<file path="config.mk">
export PLATFORM = asap7
export DESIGN_NAME = roulette_wheel_spinner
export DESIGN_NICKNAME = d
export VERILOG_FILES = /design/src/rtl/roulette_wheel_spinner.sv
export SDC_FILE = /design/constraint.sdc
export NUM_CORES = 1
export LEC_CHECK = 0
export BUFFER_PORTS_ARGS = -buffer_cell BUFx2_ASAP7_75t_R
export CAP_MARGIN = 5
export CORE_MARGIN = 3
export CORE_UTILIZATION = 50
export CORNER = TC
export CTS_BUF_LIST = BUFx8_ASAP7_75t_R
export DETAILED_ROUTE_END_ITERATION = 6
export PLACE_DENSITY = 0.72
export SETUP_SLACK_MARGIN = 2.0
export SKIP_LAST_GASP = 1
export SYNTH_ARGS = -nofsm -noshare
export SYNTH_HDL_FRONTEND = slang
export SYNTH_SLANG_ARGS = --single-unit
</file>
<file path="constraint.sdc">
# times in ps, capacitances in fF
create_clock -name i_clk -period 1020 [get_ports i_clk]
set_input_delay 204 -clock i_clk [delete_from_list [all_inputs] [get_ports i_clk]]
set_output_delay 204 -clock i_clk [all_outputs]
set_load 2 [all_outputs]
</file>
<file path="src/rtl/roulette_wheel_spinner.sv">
// roulette_wheel_spinner
//   Produces the 5-bit random number for the roulette game. A spin request starts the wheel at
//   a position taken from a free-running LFSR, steps it with ever-longer intervals (deceleration)
//   and finally lands, presenting the result until the next accepted request.
// Ports
//   i_clk        system clock, posedge
//   i_reset      asynchronous, active-high; returns to IDLE with all outputs cleared
//   i_spin_req   request a spin; honoured in IDLE or DONE, ignored while spinning
//   o_randnum    landed result, stable while o_num_valid is high
//   o_num_valid  high from landing until the next accepted request or reset
//   o_spin_done  one-cycle pulse on landing
//   o_busy       high while the wheel is spinning
//   o_wheel_pos  live wheel position for the display (0 in IDLE)
module roulette_wheel_spinner #(
    parameter int unsigned NUM_MAX   = 31,
    parameter int unsigned CNT_W     = 26,
    parameter int unsigned START_DIV = 2_500_000,
    parameter int unsigned STEP_DIV  = 500_000,
    parameter int unsigned STOP_DIV  = 25_000_000,
    parameter logic [15:0] SEED      = 16'hACE1
) (
    input  logic       i_clk,
    input  logic       i_reset,
    input  logic       i_spin_req,
    output logic [4:0] o_randnum,
    output logic       o_num_valid,
    output logic       o_spin_done,
    output logic       o_busy,
    output logic [4:0] o_wheel_pos
);

    // One extra bit so interval + STEP_DIV never overflows before the stop compare.
    localparam int unsigned IW = CNT_W + 1;

    localparam logic [IW-1:0] START_V  = IW'(START_DIV);
    localparam logic [IW-1:0] STEP_V   = IW'(STEP_DIV);
    localparam logic [IW-1:0] STOP_V   = IW'(STOP_DIV);
    localparam logic [5:0]    NUM_MOD  = 6'(NUM_MAX + 1);
    // An all-zero LFSR would lock up.
    localparam logic [15:0]   SEED_V   = (SEED == 16'h0000) ? 16'h0001 : SEED;

    typedef enum logic [1:0] {StIdle, StSpin, StDone} state_t;

    state_t           r_state, w_state_next;
    logic [15:0]      r_lfsr, w_lfsr_next;
    logic [4:0]       r_pos, w_pos_next;
    logic [CNT_W-1:0] r_tick, w_tick_next;
    logic [IW-1:0]    r_interval, w_interval_next;
    logic [4:0]       r_randnum, w_randnum_next;
    logic             r_num_valid, w_num_valid_next;
    logic             r_spin_done, w_spin_done_next;
    logic             r_busy, w_busy_next;

    logic             w_lfsr_fb;
    logic [IW-1:0]    w_int_step;
    logic             w_tick_last;
    logic [4:0]       w_pos_inc;

    // Bring v (at most 2*NUM_MAX+1) back into 0..NUM_MAX.
    function automatic logic [4:0] wrap(input logic [5:0] v);
        logic [5:0] t;
        t = (v >= NUM_MOD) ? (v - NUM_MOD) : v;
        return t[4:0];
    endfunction

    always_comb begin
        // Fibonacci LFSR, taps 16,14,13,11
        w_lfsr_fb   = r_lfsr[15] ^ r_lfsr[13] ^ r_lfsr[12] ^ r_lfsr[10];
        w_lfsr_next = {r_lfsr[14:0], w_lfsr_fb};

        w_int_step  = r_interval + STEP_V;
        w_tick_last = ({1'b0, r_tick} == (r_interval - IW'(1)));
        w_pos_inc   = wrap({1'b0, r_pos} + 6'd1);

        w_state_next     = r_state;
        w_pos_next       = r_pos;
        w_tick_next      = r_tick;
        w_interval_next  = r_interval;
        w_randnum_next   = r_randnum;
        w_num_valid_next = r_num_valid;
        w_spin_done_next = 1'b0;
        w_busy_next      = r_busy;

        case (r_state)
            StIdle, StDone: begin
                if (i_spin_req) begin
                    w_state_next     = StSpin;
                    w_pos_next       = wrap({1'b0, r_lfsr[4:0]});
                    w_tick_next      = '0;
                    w_interval_next  = START_V;
                    w_busy_next      = 1'b1;
                    w_num_valid_next = 1'b0;
                end
            end
            StSpin: begin
                w_tick_next = r_tick + CNT_W'(1);
                if (w_tick_last) begin
                    w_tick_next     = '0;
                    w_pos_next      = w_pos_inc;
                    w_interval_next = w_int_step;
                    // Land when the next interval would be too slow.
                    if (w_int_step > STOP_V) begin
                        w_state_next     = StDone;
                        w_randnum_next   = w_pos_inc;
                        w_num_valid_next = 1'b1;
                        w_spin_done_next = 1'b1;
                        w_busy_next      = 1'b0;
                    end
                end
            end
            default: begin
                w_state_next = StIdle;
            end
        endcase
    end

    always_ff @(posedge i_clk or posedge i_reset) begin
        if (i_reset) begin
            r_state     <= StIdle;
            r_lfsr      <= SEED_V;
            r_pos       <= '0;
            r_tick      <= '0;
            r_interval  <= '0;
            r_randnum   <= '0;
            r_num_valid <= 1'b0;
            r_spin_done <= 1'b0;
            r_busy      <= 1'b0;
        end else begin
            r_state     <= w_state_next;
            r_lfsr      <= w_lfsr_next;
            r_pos       <= w_pos_next;
            r_tick      <= w_tick_next;
            r_interval  <= w_interval_next;
            r_randnum   <= w_randnum_next;
            r_num_valid <= w_num_valid_next;
            r_spin_done <= w_spin_done_next;
            r_busy      <= w_busy_next;
        end
    end

    assign o_randnum   = r_randnum;
    assign o_num_valid = r_num_valid;
    assign o_spin_done = r_spin_done;
    assign o_busy      = r_busy;
    assign o_wheel_pos = (r_state == StIdle) ? 5'd0 : r_pos;

endmodule
</file>
Word-level counts from Yosys, hierarchy flattened. Index checks and enable logic that the tools add are counted.

Mux-type cells: 26. Bitwise logic cells: 3. Magnitude comparators: 2. $add $sub $neg: 5. Reductions and logical operators: 8. Eq/ne operators: 6.

Operator list (count): 27-bit 2-to-1 mux (2); 27-bit case mux with 2 select lines (1); 26-bit 2-to-1 mux (2); 26-bit case mux with 2 select lines (1); 27-bit by 19-bit adder with 27-bit output, second input constant (1); 26-bit by 27-bit equality test with 1-bit output (1); 27-bit by 25-bit greater-than comparator with 1-bit output, second input constant (1); 27-bit by 1-bit subtractor with 27-bit output, second input constant (1); 26-bit by 1-bit adder with 26-bit output, second input constant (1); 5-bit 2-to-1 mux (4); 5-bit case mux with 2 select lines (1); 1-bit 2-to-1 mux (9); 3-bit AND reduction (3); 5-bit by 1-bit adder with 6-bit output, second input constant (1); 6-bit greater-or-equal comparator, second input constant (1); 2-bit 2-to-1 mux (3); 2-bit inequality test, second input constant (3); 5-bit by 1-bit subtractor with 5-bit output, second input constant (1); 1-bit case mux with 2 select lines (2); 2-bit case mux with 2 select lines (1); 4-bit AND reduction (1); 1-bit bitwise XOR (3); 2-bit by 1-bit equality test with 1-bit output, second input constant (1); 2-bit equality test, second input constant (1); 4 further kinds (4).

Logic and storage cells: 59. Input port bits: 3. Bits in registers: 84.

Depth between registers and ports, before layout.
Word-level depth: 5. Mapped depth: 11. Gate-level depth less buffers: 8.

Worst setup path before layout. No wires, ideal clock.

Path kind: flip-flop to flip-flop. Start: register r_interval[9]. End: register r_randnum[3], in the netlist o_randnum[3]. Slack: 582.8 ps. Cell stages (with the launch flop): 11. Buffers on the path: 2. Required time: 993.1 ps. Arrival time: 410.3 ps. Setup time: 26.9 ps. Cells stage by stage: DFFASRHQNx1 -> BUFx4f -> AND3x2 -> AND4x1 -> AND3x1 -> XOR2x2 -> OR5x1 -> OR4x1 -> BUFx3 -> OR5x1 -> OAI21x1.

Word-level cells in the longest chain between the ends: 3.

Ends and longest elaborated chain: start, declared (RTL line 48) `logic [IW-1:0] r_interval, w_interval_next;`; start signal, assigned (RTL line 133) `r_interval <= w_interval_next;`; 27-bit by 19-bit adder with 27-bit output or 27-bit by 1-bit subtractor with 27-bit output (tied branches) (RTL line 71, 72); 27-bit by 25-bit greater-than comparator with 1-bit output or 26-bit by 27-bit equality test with 1-bit output (tied branches) (RTL line 102, 72); 3-bit AND reduction (no source line) (*); end signal, assigned (RTL line 134) `r_randnum <= w_randnum_next;`; end, declared (RTL line 49) `logic [4:0] r_randnum, w_randnum_next;`.

Mark *: on every way between the ends. The rest lies on a longest branch, timed or not. A chain may end at the register's enable or synchronous reset.

Worst setup path after layout.
Start: register r_interval[5]. End: register r_num_valid, in the netlist o_num_valid.

Word-level cells in the longest chain between the ends: 4.

Ends and longest elaborated chain: 27-bit by 19-bit adder with 27-bit output or 27-bit by 1-bit subtractor with 27-bit output (tied branches) (RTL line 71, 72); 27-bit by 25-bit greater-than comparator with 1-bit output or 26-bit by 27-bit equality test with 1-bit output (tied branches) (RTL line 102, 72); 2-bit inequality test (no source line); 4-bit AND reduction (no source line) (*); end signal, assigned (RTL line 135) `r_num_valid <= w_num_valid_next;`; end, declared (RTL line 50) `logic r_num_valid, w_num_valid_next;`.

Marks and branches as above.

==> impl_results.md <==
- Residual DRC: 0
- Slowest stage delay, CP: 112 ps
- Site Rows: 46
- Crit path depth: 8
- Core Area: about 160 um2
- Final setup viols: 0
- Maximum VDD drop: 0.856 mV
- Clock transition at the registers of the reported paths: 19 ps
- Synth top area cells: DFFASRHQNx1 (37%), AO21x1 (7.5%), XNOR2x2 (4.8%), INVx1 (4.4%), XOR2x2 (3.8%)
- Vias per cell: about 7.6
- Remaining global-route overflow: 0
- Pwr/cell area: 2290 nW/um2
- Resized cells post-CTS: 0
- Final core utilization: 0.560
- Die Area: 349 um2
- WP data required: 1059 ps
- Final wirelength: 1.55 mm
- Vias in the first global route: 5110
- Port buffer count: 15
- Post-route cell area: 87.8 um2
- Multi-input gate area: 43.8 um2
- Comb power frac: 0.231
- Buf/Inv on CP: 0
- Tot Pwr: 201 uW
- WL/cell: just over 2 um
- Slew HR: 0.379
- CTS Sinks: 79
- Status: finished, final reports clean
- Gr usage total: 0.0535
- First-pass GRT wire length: 2.49 mm
- Arr. time, crit path: 593 ps
- Fillers: a little over 800
- Register Area: 29.9 um2
- Max H-tree Level: 3
- Flops & latches, synth: 79
- Slew Limit Fails: 0
- P_leak: 64.1 nW
- Routing usage on M2: 0.124
- Nets: around 670
- Count of final hold-check violations: 0
- TNS Setup: 0 ps
- Most frequent cells in the layout: INVx1 (80), DFFASRHQNx1 (79), TIEHIx1 (79)
- Largest net degree at the start of global routing: 53
- Busiest layer in global routing: M2
- Switch share: 0.373
- Synth top area share: 0.372
- Clock share of power: 0.373
- Antenna fix cells: 0
- Crit path from: r_interval[5]
- 1st-iter DRT viols: between 150 and 200
- Hold-fix buffers at CTS: 0
- Area Growth Syn to Fin: 9.09%
- Critical Path Source Type: flip-flop
- Delay-heaviest family, CP: simple AND/OR/NAND/NOR gates
- Die Wd: 18.7 um
- I/O pins: 16
- Max Cap Viol: 0
- Register share of total power: 0.397
- Post-Syn Instances: 600
- Clock skew: 3.62 ps
- CTS tree: done
- Worst reg2reg path depth: 8
- Avg Inst Size Synth: 0.134 um2
- Crit path max-delay cell type: DFFASRHQNx1
- Final hold slack: 44.4 ps
- Yosys top cell by area: DFFASRHQNx1
- Min-Delay Path Class: flip-flop to flip-flop
- Setup crit end kind: flip-flop
- GP Congestion: 0.543
- Cell variety after synth: 38
- Reg-to-Reg Start: r_interval[5]
- Clock latency on the worst-skew pair: 56 ps
- Initial Utilization: 0.513
- Min Tclk post-route: 555 ps
- Die height: ~19 um
- Drt pass-1 iters: 4
- Tcrit/Tclk final: 0.544
- Total number of vias: between 5000 and 6000
- CTS Buffer Depth: 2
- Synth warn: 1
- Max Freq: between 1500 and 2000 MHz
- M3 Use GR: 0.109
- Setup CP Type: flip-flop to flip-flop
- Post-route ant nets: 0
- Placed Area: 84.7 um2
- Crit Reg-Reg Endpoint: o_num_valid
- Internal: 126 uW
- Post-CTS Setup Bufs: 0
- Critical Path End: o_num_valid
- Layout cell share with drive strength beyond 1: 0.214
- Psw: 75.2 uW
- CTS root buffer: BUFx8
- R2R Setup Slk: 465 ps
- TritonCTS Buffers: 9
- GR Util M4: 0.0103
- RSZ-0062 raised after global routing: no
- Sequence of cells on the critical path: AND3x4 > AND4x1 > AND3x1 > XOR2x2 > OR5x1 > OR4x1 > NOR3x2 > OA21x2
- Sequential cell area fraction in the yosys report: 0.372
- Area of the mapped netlist: about 81 um2
- Detail Placement HPWL: ~1.1 mm
- Least-Margin Pin Slew: between 150 and 200 ps
- Most common cell after layout, fill and taps aside: INVx1
- Worst-path fanout max: 21
[flip-flops by register name, indices dropped and copies added (netlist names)]
signal / flops
r_tick: 26
r_interval: 22
r_lfsr: 16
o_randnum: 5
r_pos: 5
r_state: 2
o_busy: 1
o_num_valid: 1
o_spin_done: 1
[power groups by stage]
stage / sequential (mW) / combinational [mW] / clock, mW
final: 0.0799 / 0.0464 / 0.0751
after global routing: 0.0807 / 0.0487 / 0.0796
after CTS: 0.0799 / 0.0463 / 0.0765
after detailed placement: 0.0816 / 0.0461 / 0
after global placement: 0.0813 / 0.0455 / 0
after floorplan: 0.0761 / 0.0470 / 0
[cell families after synthesis]
family / after synthesis / share of synthesized area
other: 1 / 0.000543
DFF: 79 / 0.372
xor gates and xnor gates: 43 / 0.0856
AOI/OAI and AO/OA: 158 / 0.211
and+or+nand+nor: 201 / 0.247
buffers and inverters: 118 / 0.0831
[metrics by stage]
| stage | instances | setup slack, ps |
|---|---|---|
| global placement | 749 | 474 |
| global route | 765 | 451 |
| CTS | 765 | 468 |
| finish | 765 | 465 |
| floorplan | 678 | 502 |
| detailed placement | 749 | 468 |
[cell type report]
type / instances / area share
multi-input combinational: 402 / 0.499
sequential: 79 / 0.341
inverter: 81 / 0.0405
tie: 79 / 0.0393
tap: 92 / 0.0305
clock inverter: 7 / 0.0183
clock buffer: 9 / 0.0179
timing repair buffer: 16 / 0.0134
[routing by layer]
metal | wire length, um | share of wire
M7 | 0 | 0
M6 | 0 | 0
M5 | 32 | 0.021
M4 | 113 | 0.073
M3 | 797 | 0.52
M2 | 601 | 0.39
[Yosys cell counts]
cell type     n
TIEHIx1       1
AOI22x1       2
AO211x2       1
NAND2x1      20
AO32x1        4
AO22x1        4
AND3x1       30
INVx1        81
NOR2x1       19
AND5x1       12
BUFx2        24
OR3x1        24
OAI21x1      14
BUFx6f        4
NOR2x2        1
OA31x2        2
OA21x2       22
OR4x1        17
AO221x1       8
OR2x2        15
AND4x1       27
XOR2x2       19
OAI22x1       6
OA211x2      10
AND2x2       14
AND3x4        1
NOR3x1        2
XNOR2x2      24
DFFASRHQNx1  79
NAND3x1       7
AOI21x1      15
AO21x1       69
NOR3x2        1
AND3x2        1
AOI221x1      1
BUFx3         8
OR5x1        10
BUFx4f        1
[worst min path at each step]
| stage | startpoint | end | slack, ps | cells past startpoint |
|---|---|---|---|---|
| after global routing | r_lfsr[14] | r_lfsr[15] | 45 | 1 |
| final | r_lfsr[14] | r_lfsr[15] | 44 | 1 |
| after detailed placement | r_lfsr[14] | r_lfsr[15] | 47 | 1 |
| after global placement | r_lfsr[14] | r_lfsr[15] | 48 | 1 |
| after CTS | r_lfsr[14] | r_lfsr[15] | 45 | 1 |
| after floorplan | r_lfsr[9] | r_lfsr[10] | 47 | 1 |
Note: power is estimated with default switching activity, not from simulation.
